**src/rtl/mem_arbiter_pkg.sv**
```systemverilog
// Shared widths, state encodings and response kinds for the two-requester memory arbiter.
package mem_arbiter_pkg;

  localparam int WORD_W  = 36;
  localparam int PADDR_W = 22;
  localparam int TMO_W   = 8;

  typedef enum logic [1:0] {
    ST_IDLE,
    ST_BUSY,
    ST_RESP
  } arb_state_t;

  typedef enum logic [1:0] {
    RESP_READ,
    RESP_WRITE,
    RESP_NXM
  } resp_kind_t;

endpackage

```
**src/rtl/mem_timeout.sv**
```systemverilog
// Counts cycles spent waiting on memory; expired fires on the cycle whose edge
// would bring the count up to TIMEOUT.
module mem_timeout
  import mem_arbiter_pkg::*;
#(
  parameter int TIMEOUT = 15
) (
  input  logic clk,
  input  logic reset,
  input  logic clear,
  input  logic enable,
  output logic expired
);

  localparam logic [TMO_W-1:0] LAST = TMO_W'(TIMEOUT - 1);

  logic [TMO_W-1:0] count;

  always_ff @(posedge clk or negedge reset) begin
    if (!reset) begin
      count <= '0;
    end else if (clear) begin
      count <= '0;
    end else if (enable) begin
      count <= count + TMO_W'(1);
    end
  end

  assign expired = enable && (count == LAST);

endmodule

```
**src/rtl/mem_arbiter.sv**
```systemverilog
// Round-robin arbiter granting one of two requesters a single outstanding memory
// transaction, with timeout-generated non-existent-memory responses.
module mem_arbiter
  import mem_arbiter_pkg::*;
#(
  parameter int TIMEOUT = 15
) (
  input  logic               clk,
  input  logic               reset,
  input  logic               req0_read,
  input  logic               req0_write,
  input  logic [PADDR_W-1:0] req0_addr,
  input  logic [WORD_W-1:0]  req0_wdata,
  output logic [WORD_W-1:0]  req0_rdata,
  output logic               req0_read_ack,
  output logic               req0_write_ack,
  output logic               req0_nxm,
  input  logic               req1_read,
  input  logic               req1_write,
  input  logic [PADDR_W-1:0] req1_addr,
  input  logic [WORD_W-1:0]  req1_wdata,
  output logic [WORD_W-1:0]  req1_rdata,
  output logic               req1_read_ack,
  output logic               req1_write_ack,
  output logic               req1_nxm,
  output logic [PADDR_W-1:0] mem_addr,
  output logic [WORD_W-1:0]  mem_write_data,
  output logic               mem_read,
  output logic               mem_write,
  input  logic [WORD_W-1:0]  mem_read_data,
  input  logic               read_ack,
  input  logic               write_ack,
  input  logic               nxm
);

  arb_state_t         state, next_state;
  resp_kind_t         resp_kind;
  logic               any0, any1;
  logic               grant_sel, sel_read;
  logic [PADDR_W-1:0] sel_addr;
  logic [WORD_W-1:0]  sel_wdata;
  logic               last_grant, cur_grant, cur_read;
  logic               good_ack, expired, issue, finish;
  logic               deliver0, deliver1;

  assign any0     = req0_read | req0_write;
  assign any1     = req1_read | req1_write;
  // An acknowledge of the wrong kind is not a completion; only the timeout can rescue it.
  assign good_ack = cur_read ? read_ack : write_ack;

  mem_timeout #(.TIMEOUT(TIMEOUT)) u_timeout (
    .clk    (clk),
    .reset  (reset),
    .clear  (state != ST_BUSY),
    .enable (state == ST_BUSY),
    .expired(expired)
  );

  always_ff @(posedge clk or negedge reset) begin
    if (!reset) state <= ST_IDLE;
    else        state <= next_state;
  end

  always_comb begin
    next_state = state;
    case (state)
      ST_IDLE: if (any0 || any1) next_state = ST_BUSY;
      ST_BUSY: if (nxm || good_ack || expired) next_state = ST_RESP;
      ST_RESP: next_state = ST_IDLE;
      default: next_state = ST_IDLE;
    endcase
  end

  always_comb begin
    issue     = (state == ST_IDLE) && (any0 || any1);
    finish    = (state == ST_BUSY) && (nxm || good_ack || expired);
    grant_sel = (any0 && any1) ? ~last_grant : any1;
    sel_read  = grant_sel ? req1_read  : req0_read;
    sel_addr  = grant_sel ? req1_addr  : req0_addr;
    sel_wdata = grant_sel ? req1_wdata : req0_wdata;
    resp_kind = RESP_NXM;
    if (!nxm && good_ack) resp_kind = cur_read ? RESP_READ : RESP_WRITE;
    deliver0  = finish && !cur_grant;
    deliver1  = finish &&  cur_grant;
  end

  // Requester-facing outputs are rebuilt every cycle, so anything not being
  // delivered this cycle falls back to zero.
  always_ff @(posedge clk or negedge reset) begin
    if (!reset) begin
      mem_read       <= 1'b0;
      mem_write      <= 1'b0;
      mem_addr       <= '0;
      mem_write_data <= '0;
      cur_grant      <= 1'b0;
      cur_read       <= 1'b0;
      last_grant     <= 1'b1;
      req0_read_ack  <= 1'b0;
      req0_write_ack <= 1'b0;
      req0_nxm       <= 1'b0;
      req0_rdata     <= '0;
      req1_read_ack  <= 1'b0;
      req1_write_ack <= 1'b0;
      req1_nxm       <= 1'b0;
      req1_rdata     <= '0;
    end else begin
      mem_read  <= issue &&  sel_read;
      mem_write <= issue && !sel_read;
      if (issue) begin
        mem_addr       <= sel_addr;
        mem_write_data <= sel_wdata;
        cur_grant      <= grant_sel;
        cur_read       <= sel_read;
        last_grant     <= grant_sel;
      end
      req0_read_ack  <= deliver0 && (resp_kind == RESP_READ);
      req0_write_ack <= deliver0 && (resp_kind == RESP_WRITE);
      req0_nxm       <= deliver0 && (resp_kind == RESP_NXM);
      req0_rdata     <= (deliver0 && (resp_kind == RESP_READ)) ? mem_read_data : '0;
      req1_read_ack  <= deliver1 && (resp_kind == RESP_READ);
      req1_write_ack <= deliver1 && (resp_kind == RESP_WRITE);
      req1_nxm       <= deliver1 && (resp_kind == RESP_NXM);
      req1_rdata     <= (deliver1 && (resp_kind == RESP_READ)) ? mem_read_data : '0;
    end
  end

endmodule

```
**config.mk**
```make
export PLATFORM = ihp-sg13g2
export DESIGN_NAME = mem_arbiter
export DESIGN_NICKNAME = d
export VERILOG_FILES = /design/src/rtl/mem_arbiter_pkg.sv /design/src/rtl/mem_timeout.sv /design/src/rtl/mem_arbiter.sv
export SDC_FILE = /design/constraint.sdc
export NUM_CORES = 1
export LEC_CHECK = 0
export ABC_AREA = 1
export BUFFER_PORTS_ARGS = -buffer_cell sg13g2_buf_2
export CAP_MARGIN = 15
export CORE_MARGIN = 20
export CORE_UTILIZATION = 44
export CTS_CLUSTER_SIZE = 7
export DETAILED_ROUTE_END_ITERATION = 16
export GPL_TIMING_DRIVEN = 0
export PLACE_DENSITY = 0.78
export SLEW_MARGIN = 15
export SYNTH_ARGS = -nofsm -noshare
export SYNTH_HDL_FRONTEND = slang
export SYNTH_SLANG_ARGS = --single-unit
```
**constraint.sdc**
```tcl
create_clock -name clk -period 0.9 [get_ports clk]
set_input_delay 0.09 -clock clk [delete_from_list [all_inputs] [get_ports clk]]
set_output_delay 0.09 -clock clk [all_outputs]
set_load 0.02 [all_outputs]
```
==> results of run 1 <==
-- tightest hold or removal path, cell delays in order --
cell    delay [ns]
buf_2         0.07
inv_1         0.09
nor3_2        0.05
-- flip-flops by register name (all words and copies together), names as in the netlist, 2 cells and up --
signal / cells
req0_rdata: 36
req1_rdata: 36
u_timeout.count: 8
mem_addr: 22
mem_write_data: 36
state: 2
-- Yosys cell counts (all sizes together) --
cell / number / share of area, %
or2: 1 / 0.078
nor3: 81 / 7.6
nand2: 69 / 4.4
and2: 2 / 0.16
nor2: 23 / 1.5
o21ai: 5 / 0.39
a21oi: 3 / 0.23
inv: 46 / 2.2
a22oi: 1 / 0.093
nand3: 178 / 14
buf: 52 / 5.3
dfrbpq: 151 / 64
nand2b: 3 / 0.23
nor4: 1 / 0.094
nor2b: 2 / 0.19
-- metal layers --
metal / vias to the layer above / part of all wire [%]
Metal1: 3530 / -
Metal2: 4102 / 46
Metal3: 896 / 40
Metal4: 50 / 14
Metal5: - / 0.74
-- logic make-up after synthesis --
logic type	count (synthesis)
compound gates	9
simple gates	360
buf+inv	98
flops	151
-- power by group through the flow --
stage               Clock [W]  Combinational [W]  Sequential, W
floorplan                   0            0.00331         0.0127
global placement            0            0.00671         0.0119
detailed placement          0            0.00726         0.0119
CTS                   0.00767             0.0135         0.0119
global route          0.00817             0.0167         0.0123
finish                0.00793             0.0163         0.0123
-- per-stage QoR --
stage	total power [W]	util [%]	TNS, ns
after floorplan	0.01600	-	-4.045
after global placement	0.01863	55.92	-209.69
after detailed placement	0.01919	57.98	-94.04
after CTS	0.03307	86.07	-30.68
after global routing	0.03716	89.03	-46.42
final	0.03651	89.03	-40.07
-- worst min-delay path by stage --
stage | depth (start not counted) | start | endpoint | slack (ns)
detailed placement | 2 | nxm | req1_write_ack | 0.26
global placement | 2 | nxm | req1_write_ack | 0.24
finish | 3 | mem_read_data[24] | req0_rdata[24] | -0.03
floorplan | 1 | nxm | req1_write_ack | 0.15
CTS | 3 | mem_read_data[24] | req1_rdata[24] | -0.08
global route | 3 | mem_read_data[24] | req1_rdata[24] | -0.05
-- timing repair --
item,in CTS,in global routing
resized for setup,293,119
endpoints found under the hold margin,133,3
pin swaps,49,63
setup buffers,85,33
setup endpoints to repair,152,181
-- cell type report --
| cell class | instances | area share [%] |
|---|---|---|
| Buffer | 42 | 5.286 |
| Clock inverter | 9 | 0.2136 |
| Timing Repair Buffer | 614 | 37.36 |
| Sequential cell | 151 | 32.32 |
| Multi-Input combinational cell | 369 | 17.01 |
| Clock buffer | 49 | 6.560 |
| Inverter | 46 | 1.258 |
==> metrics.txt, run 1 <==
status complete, but fails checks; failing checks negative hold slack, max-fanout violations, negative setup slack; CP Capture Type flop; Area Overhead vs Synth 97.44%; Worst setup SP type flop; CTS tree built; Sw Share 29.86%; Final Critical Period 1.293 ns; Power Density about 1600 nW/um^2; stages on the worst setup path 12; post-synthesis mux area share 0%; Max clock buf depth 3; antenna cells 0; hold slack -0.02906 ns; CTS Buf Count ~50; Compound-Gate Fraction of Synth Area less than 1%; GR Util Metal4 2.360%; core box area 25760 um^2; Via density around 6.7; worst-path maximum fanout 8; Setup Slack @ Placement -0.8303 ns; fillers roughly 600; First-pass DRT Iterations 5; Die Area 40990 um^2; Reg power frac 33.6%; PortBufs 298; die height between 200 and 250 um; HPWL after DPL 27.25 mm; Worst Skew 0.01746 ns; clock network power share 21.7%; grt peak-use layer Metal2; Residual DRC 0; Placement Cell Area 14930 um^2; Sinks on Clock Net 151; relative slew slack 88.24%; register bit total from synthesis 151; max-fanout violation count 1; final setup fails 144; commonest non-fill, non-tap cell in the layout buf_2; DR vias 8578; Initial Util around 45%; WL Metal3 22.12 mm; simple-gate portion of the synthesized area 28.11%; Worst path slowest cell dfrbpq_2; clock slew at reported path FFs 0.03 ns; Worst Hold Class in2reg; Comb pwr share 44.7%; Die X between 200 and 250 um; CP dominant cell by count buf_16; crit-path leading delay family buffers and inverters; CP bufs+invs 8; cell row count 42; clk root buf buf_8; Mean Syn Cell Area 18.79 um^2; CP Launch Point state[0]; Setup CP Type reg2reg; Metal4 Wirelength between 7 and 8 mm; ratio of cells with drive above 1 in the final layout 48.05%; GRT Resource Usage Total 15.66%; Critical Path Max Stage Delay 0.18 ns; crit share post-route 143.7%; commonest cells after routing, fill and taps aside buf_2 (327), nand3_1 (178), dlygate4sd3_1 (154); Req. time, crit path 1.14 ns; final instance area ~23000 um^2; Max Slew Vio Count 0; Pint around 0.026 W; Net Switching ~0.011 W; TAP cells 0; vias in the first global route 7962; max_cap viols 0; H-tree levels 5; count of final hold-check violations 3; Synth Warn # 1; Metal2 Track Usage GR 39.39%; R2R depth 12; Routed WL per cell 43.50 um; initial antenna violation count 0; reg-to-reg critical path endpoint mem_addr[18]; Ports ~300; R2R Setup Slk -0.39 ns; storage element area 7410 um^2; Cell Area, Synth 11610 um^2; Total Wirelength approximately 56 mm; RSZ-0062 raised after global routing true; R2R Path Start state[0]; first-pass GRT wire length around 70 mm; final worst setup slack -0.3929 ns; Highest Clock Rate 0.7734 GHz; CP Cell Sequence inv_2 -> buf_1 -> nand2b_1 -> nor2_2 -> buf_8 -> buf_16 -> buf_16 -> buf_2 -> buf_16 -> buf_16 -> nand3_1 -> nand3_1; synthesized instance count 618; Worst-Margin Slew just under 0.3 ns; XOR/XNOR Fraction of Synth Area 0%; largest net degree at the start of global routing 17; initial drt markers 923; CP arrival 1.53 ns; Placer Congestion 0.6680; Setup crit end mem_addr[18]; Post-DRT Antenna Nets 0; Multi-input gate area 3901 um^2; worst skew pair latency 0.38 ns; Hold Buf Count CTS 154; syn nets 779; maximum VDD drop 46.11 mV; remaining global-route overflow 0; post-synthesis sequential area ratio about 64%; static leakage 511.3 nW; Metal2 wire length 25.50 mm; combinational family with the most area after synthesis simple AND/OR/NAND/NOR gates; Metal3 Usage GRT a little under a quarter; placed cells 989; final net count 1434; Finished Layout Cells 1280; synth unique cells 24
(Power assumes the default switching activity.)
==> run 2, diff against run 1 <==
--- a/config.mk
+++ b/config.mk
@@ -14,6 +14,7 @@
 export DETAILED_ROUTE_END_ITERATION = 16
 export GPL_TIMING_DRIVEN = 0
 export PLACE_DENSITY = 0.78
+export SKIP_LAST_GASP = 1
 export SLEW_MARGIN = 15
 export SYNTH_ARGS = -nofsm -noshare
 export SYNTH_HDL_FRONTEND = slang
==> run 2 against run 1 <==
  * The run still ends with negative hold slack, max-fanout violations, negative setup slack unresolved
  * Maximum frequency is 0.14% lower
  * Combinational power is 2% lower
  * Via count is 2.7% lower
  * Flip-flop and latch count stayed put
  * Power is 1.1% lower
  * Clock power hardly changed
  * Critical path type unchanged
  * Critical endpoint is now mem_addr[15]
  * Highest routed layer unchanged
==> metrics.txt, run 2 (synthesized netlist as in run 1, its figures left out) <==
status complete, but fails checks (unchanged); failing checks negative hold slack, max-fanout violations, negative setup slack (unchanged); DR vias 8348 (was 8578); Die Area 40990 um^2 (unchanged); Worst setup SP type flop (unchanged); Hold Buf Count CTS 155 (was 154); cell row count 42 (unchanged); Pint 0.02548 W (was 0.02561 W); initial drt markers 806 (was 923); hold slack -0.01849 ns (was -0.02906 ns); H-tree levels 5 (unchanged); Residual DRC 0 (unchanged); static leakage 520.7 nW (was 511.3 nW); Placement Cell Area 14930 um^2 (unchanged); commonest cells after routing, fill and taps aside buf_2 (322), nand3_1 (178), dlygate4sd3_1 (155) (was buf_2 (327), nand3_1 (178), dlygate4sd3_1 (154)); Area Overhead vs Synth 95.97% (was 97.44%); final net count 1430 (was 1434); GRT Resource Usage Total 15.46% (was 15.66%); clock slew at reported path FFs 0.03 ns (about the same); clk root buf buf_8 (unchanged); largest net degree at the start of global routing 17 (unchanged); First-pass DRT Iterations 5 (unchanged); CTS Buf Count 49 (unchanged); max-fanout violation count 1 (unchanged); Regs by FF count mem_write_data: 36 flops, req0_rdata: 36 flops, req1_rdata: 36 flops (unchanged); Initial Util 45.09% (unchanged); CP arrival 1.55 ns (was 1.53 ns); final worst setup slack -0.3948 ns (was -0.3929 ns); HPWL after DPL 27.25 mm (unchanged); worst-path maximum fanout 8 (unchanged); Max clock buf depth 3 (unchanged); first-pass GRT wire length 69.38 mm (was 70.41 mm); die height 202.5 um (unchanged); Worst Hold Class in2reg (unchanged); Ports 299 (unchanged); Final Critical Period 1.295 ns (was 1.293 ns); final setup fails 143 (was 144); Setup CP Type reg2reg (unchanged); vias in the first global route 7819 (was 7962); remaining global-route overflow 0 (unchanged); Sinks on Clock Net 151 (unchanged); Post-DRT Antenna Nets 0 (unchanged); Die X 202.5 um (unchanged); CTS tree built (unchanged); clock network power share 22.0% (was 21.7%); PortBufs 298 (unchanged); final instance area 22760 um^2 (was 22930 um^2); Routed WL per cell 41.51 um (was 43.50 um); commonest non-fill, non-tap cell in the layout buf_2 (unchanged); Req. time, crit path 1.15 ns (was 1.14 ns); Worst Skew 0.01466 ns (was 0.01746 ns); relative slew slack 88.32% (was 88.24%); initial antenna violation count 0 (unchanged); Via density 6.542 (was 6.702); maximum VDD drop 46.28 mV (was 46.11 mV); Net Switching 0.01062 W (was 0.01090 W); max_cap viols 0 (unchanged); Power Density 1586 nW/um^2 (was 1592 nW/um^2); Sw Share 29.41% (was 29.86%); worst skew pair latency 0.38 ns (about the same); RSZ-0062 raised after global routing true (unchanged); Worst-Margin Slew 0.2929 ns (was 0.2948 ns); TAP cells 0 (unchanged); CP Capture Type flop (unchanged); Highest Clock Rate 0.7723 GHz (was 0.7734 GHz); core box area 25760 um^2 (unchanged); antenna cells 0 (unchanged); Comb pwr share 44.2% (was 44.7%); count of final hold-check violations 1 (was 3); ratio of cells with drive above 1 in the final layout 46.00% (was 48.05%); Reg power frac 33.8% (was 33.6%); Placer Congestion 0.6680 (unchanged); Max Slew Vio Count 0 (unchanged); Setup TNS Final -40.69 ns (was -40.07 ns); crit share post-route 143.9% (was 143.7%); Total Wirelength 52.97 mm (was 55.68 mm)
run 2: final cells by class:
type                       count  area [um^2]
buffer                        40         1147
clock buffer                  49         1504
clock inverter                 9        48.99
fill                         598         2997
inverter                      46        284.9
multi-input combinational    369         3847
sequential                   151         7406
timing repair buffer         612         8522
run 2: power groups by stage:
stage          clock (W)  combinational, W  sequential (W)
2_1_floorplan          0           0.00331          0.0127
3_3_place_gp           0           0.00671          0.0119
3_5_place_dp           0           0.00726          0.0119
4_1_cts          0.00767            0.0134          0.0119
5_1_grt          0.00822            0.0164          0.0122
6_report         0.00793            0.0159          0.0122
run 2: path summary, 6_finish.rpt:
| check | from | endpoint | slack (ns) | cells past startpoint |
|---|---|---|---|---|
| worst max-delay path | state[0] | mem_addr[15] | -0.39 | 12 |
| worst min-delay path | write_ack | req0_write_ack | -0.02 | 4 |
| worst max register to register | state[0] | mem_addr[15] | -0.39 | 12 |
| worst min register to register | u_timeout.count[7] | u_timeout.count[7] | 0.32 | 2 |
| max in group asynchronous | reset | mem_addr[8] | 0.01 | 5 |
| min in group asynchronous | reset | req1_rdata[6] | 0.26 | 3 |
run 2: repair_timing:
action / 4_1_cts / 5_1_grt
endpoints found under the hold margin: 133 / 1
pin swaps: 49 / 50
endpoints found under the setup margin: 152 / 194
gates resized for setup: 287 / 100
setup buffers: 85 / 29
run 2: layer usage:
metal / track usage [%] / vias up / wire length (um)
Metal3: 22.55 / 749 / 21800
Metal2: 39.55 / 4031 / 25250
Metal5: 0.07590 / - / 283
Metal4: 1.781 / 46 / 5624
Metal1: - / 3522 / -
run 2: through the flow:
stage          setup slack, ns  hold slack [ns]  instances  utilization (%)  power, W
4_1_cts                -0.2872         -0.03125       1268            85.97   0.03299
6_report               -0.3948         -0.01849       1276            88.36   0.03610
5_1_grt                -0.4571         -0.02429       1276            88.36   0.03689
3_5_place_dp           -0.8303           0.2560        989            57.98   0.01919
2_1_floorplan         -0.09328           0.1460        618                -   0.01600
3_3_place_gp            -1.290           0.2440        916            55.92   0.01863
run 2: critical path, cell delays in order (launching register included):
cell	delay (ns)
dfrbpq_1	0.17
inv_2	0.04
buf_1	0.07
nand2b_1	0.10
nor2_2	0.12
buf_8	0.12
buf_16	0.08
buf_16	0.09
buf_16	0.08
buf_16	0.07
buf_16	0.07
nand3_1	0.09
nand3_1	0.08
==> run 3, diff against run 2 <==
--- a/config.mk
+++ b/config.mk
@@ -14,6 +14,7 @@
 export DETAILED_ROUTE_END_ITERATION = 16
 export GPL_TIMING_DRIVEN = 0
 export PLACE_DENSITY = 0.78
+export REMOVE_ABC_BUFFERS = 1
 export SKIP_LAST_GASP = 1
 export SLEW_MARGIN = 15
 export SYNTH_ARGS = -nofsm -noshare
==> run 3 against run 2 <==
  * The run ends with max-fanout violations, negative setup slack unresolved
  * Maximum frequency increased by 6.2%
  * Final area fell by 1.9%
  * First-iteration DRC count increased by 26%
  * Critical path depth decreased by 3
  * Count of clock-buffer cells in the layout unchanged
  * Die area unchanged
  * Routed wire length up 0.65%
  * Register-to-register slack improved by 0.08 ns
  * Via count decreased by 0.35%
  * Largest cell class unchanged
  * Highest routed layer unchanged
==> metrics.txt, run 3 (synthesized netlist as in run 1, its figures left out) <==
Residual DRC 0 (unchanged); Area Overhead vs Synth 92.19% (was 95.97%); Power Density 1589 nW/um^2 (was 1586 nW/um^2); hold slack 0.06448 ns (was -0.01849 ns); Via density 6.693 (was 6.542); relative slew slack 89.25% (was 88.32%); Max Slew Vio Count 0 (unchanged); final setup fails 144 (was 143); First-pass DRT Iterations 4 (was 5); Critical Path Max Stage Delay 0.20 ns (was 0.17 ns); crit-path leading delay family buffers and inverters (unchanged); Setup Slack @ Placement -0.7427 ns (was -0.8303 ns); Placement Cell Area 14460 um^2 (was 14930 um^2); clock slew at reported path FFs 0.03 ns (about the same); Final Critical Period 1.219 ns (was 1.295 ns); max-fanout violation count 1 (unchanged); ratio of cells with drive above 1 in the final layout 48.27% (was 46.00%); CTS tree built (unchanged); Setup TNS Final -27.26 ns (was -40.69 ns); Sinks on Clock Net 151 (unchanged); clk root buf buf_8 (unchanged); WL Metal3 21.95 mm (was 21.80 mm); worst skew pair latency 0.37 ns (was 0.38 ns); RSZ-0062 raised after global routing true (unchanged); remaining global-route overflow 0 (unchanged); vias in the first global route 7684 (was 7819); CTS Buf Count 49 (unchanged); Routed WL per cell 42.89 um (was 41.51 um); Total Wirelength 53.31 mm (was 52.97 mm); cell row count 42 (unchanged); Worst Hold Class in2reg (unchanged); H-tree levels 5 (unchanged); Worst path slowest cell dfrbpq_1 (unchanged); final design utilization 86.66% (was 88.36%); count of final hold-check violations 0 (was 1); initial drt markers 1016 (was 806); Worst setup SP type flop (unchanged); PortBufs 298 (unchanged); clock network power share 22.2% (was 22.0%); CP Capture Type flop (unchanged); Sw Share 29.90% (was 29.41%); static leakage 535.8 nW (was 520.7 nW); CP bufs+invs 5 (was 8); crit share post-route 135.5% (was 143.9%); Max clock buf depth 3 (unchanged); Metal2 wire length 24.87 mm (was 25.25 mm); failing checks max-fanout violations, negative setup slack (was negative hold slack, max-fanout violations, negative setup slack); CP arrival 1.42 ns (was 1.55 ns); Setup CP Type reg2reg (unchanged); Post-DRT Antenna Nets 0 (unchanged); Ports 299 (unchanged); GRT Resource Usage Total 14.92% (was 15.46%); Highest Clock Rate 0.8202 GHz (was 0.7723 GHz); Initial Util 45.09% (unchanged); initial antenna violation count 0 (unchanged); commonest cells after routing, fill and taps aside buf_2 (311), nand3_1 (178), dlygate4sd3_1 (156) (was buf_2 (322), nand3_1 (178), dlygate4sd3_1 (155)); R2R Setup Slk -0.32 ns (was -0.39 ns); Pint 0.02485 W (was 0.02548 W); status complete, but fails checks (unchanged); final net count 1397 (was 1430); antenna cells 0 (unchanged); Regs by FF count mem_write_data: 36 flops, req0_rdata: 36 flops, req1_rdata: 36 flops (unchanged); Comb pwr share 43.0% (was 44.2%); core box area 25760 um^2 (unchanged); max_cap viols 0 (unchanged); Net Switching 0.01060 W (was 0.01062 W); commonest non-fill, non-tap cell in the layout buf_2 (unchanged); die height 202.5 um (unchanged); TAP cells 0 (unchanged); Metal4 Wirelength 5.935 mm (was 5.624 mm); first-pass GRT wire length 67.16 mm (was 69.38 mm); CP Cell Sequence inv_2 -> o21ai_1 -> nand2b_1 -> buf_2 -> buf_8 -> buf_16 -> buf_16 -> nand3_1 -> nand3_1 (was inv_2 -> buf_1 -> nand2b_1 -> nor2_2 -> buf_8 -> buf_16 -> buf_16 -> buf_16 -> buf_16 -> buf_16 -> nand3_1 -> nand3_1); Req. time, crit path 1.10 ns (was 1.15 ns); final instance area 22320 um^2 (was 22760 um^2); final worst setup slack -0.3192 ns (was -0.3948 ns); HPWL after DPL 25.79 mm (was 27.25 mm); Worst Skew 0.008395 ns (was 0.01466 ns); largest net degree at the start of global routing 17 (unchanged); Die Area 40990 um^2 (unchanged); Placer Congestion 0.6620 (was 0.6680); Worst-Margin Slew 0.2696 ns (was 0.2929 ns); fillers 640 (was 598); DR vias 8319 (was 8348); Top Metal Used Metal5 (unchanged); maximum VDD drop 19.69 mV (was 46.28 mV); Die X 202.5 um (unchanged); Reg power frac 34.8% (was 33.8%); worst-path maximum fanout 8 (unchanged)
run 3: changes by cell type in the layout (fill, tap and decap cells not counted):
cell	change
buf_4	+4
buf_2	-11
nor2_2	+4
nand2_2	+28
buf_16	-8
nor3_2	-4
nor2_1	-4
dlygate4sd3_1	+1
nor3_1	+4
buf_1	-19
nand2_1	-28
run 3: routing by layer:
metal | vias to the layer above | track usage, %
Metal5 | - | 0.1434
Metal4 | 58 | 1.609
Metal3 | 777 | 22.66
Metal2 | 4024 | 37.02
Metal1 | 3460 | -
run 3: worst paths after layout:
check / start / endpoint / cells past startpoint
setup / recovery: last_grant / mem_write_data[0] / 9
hold / removal: write_ack / state[1] / 5
setup reg to reg: last_grant / mem_write_data[0] / 9
hold reg to reg: u_timeout.count[0] / u_timeout.count[0] / 1
max in group asynchronous: reset / req0_nxm / 6
min in group asynchronous: reset / u_timeout.count[5] / 3
run 3: tightest hold or removal path: cells and delay by family:
family	cells	cell delay [ns]
AOI/OAI and AO/OA	1	0.06
buffers and inverters	1	0.06
and+or+nand+nor	3	0.18
run 3: layout make-up:
class / count / area, um^2 / area share, %
Clock buffer: 49 / 1504 / 6.739
Clock inverter: 9 / 48.99 / 0.2195
Inverter: 46 / 284.9 / 1.276
Multi-Input combinational cell: 369 / 3934 / 17.62
Sequential cell: 151 / 7406 / 33.18
Timing Repair Buffer: 619 / 9143 / 40.96
run 3: stage by stage:
stage	total power, W	std cells
4_1_cts	0.03179	1228
2_1_floorplan	0.01437	566
3_5_place_dp	0.01845	968
5_1_grt	0.03617	1243
3_3_place_gp	0.01481	864
6_report	0.03546	1243
run 3: power by group through the flow:
stage / clock network [W] / registers [W] / logic (W)
6_report: 0.00788 / 0.0123 / 0.0153
4_1_cts: 0.00766 / 0.0119 / 0.0122
5_1_grt: 0.00817 / 0.0124 / 0.0156
2_1_floorplan: 0 / 0.0126 / 0.00180
3_5_place_dp: 0 / 0.0119 / 0.00652
3_3_place_gp: 0 / 0.0111 / 0.00373
run 3: what timing repair did:
action / in CTS / in global routing
resized for setup: 317 / 111
hold endpoints to repair: 135 / 0
pin swaps: 54 / 70
gates cloned: 0 / 0
hold buffers: 156 / 0
setup buffers: 67 / 24
endpoints found under the setup margin: 153 / 154
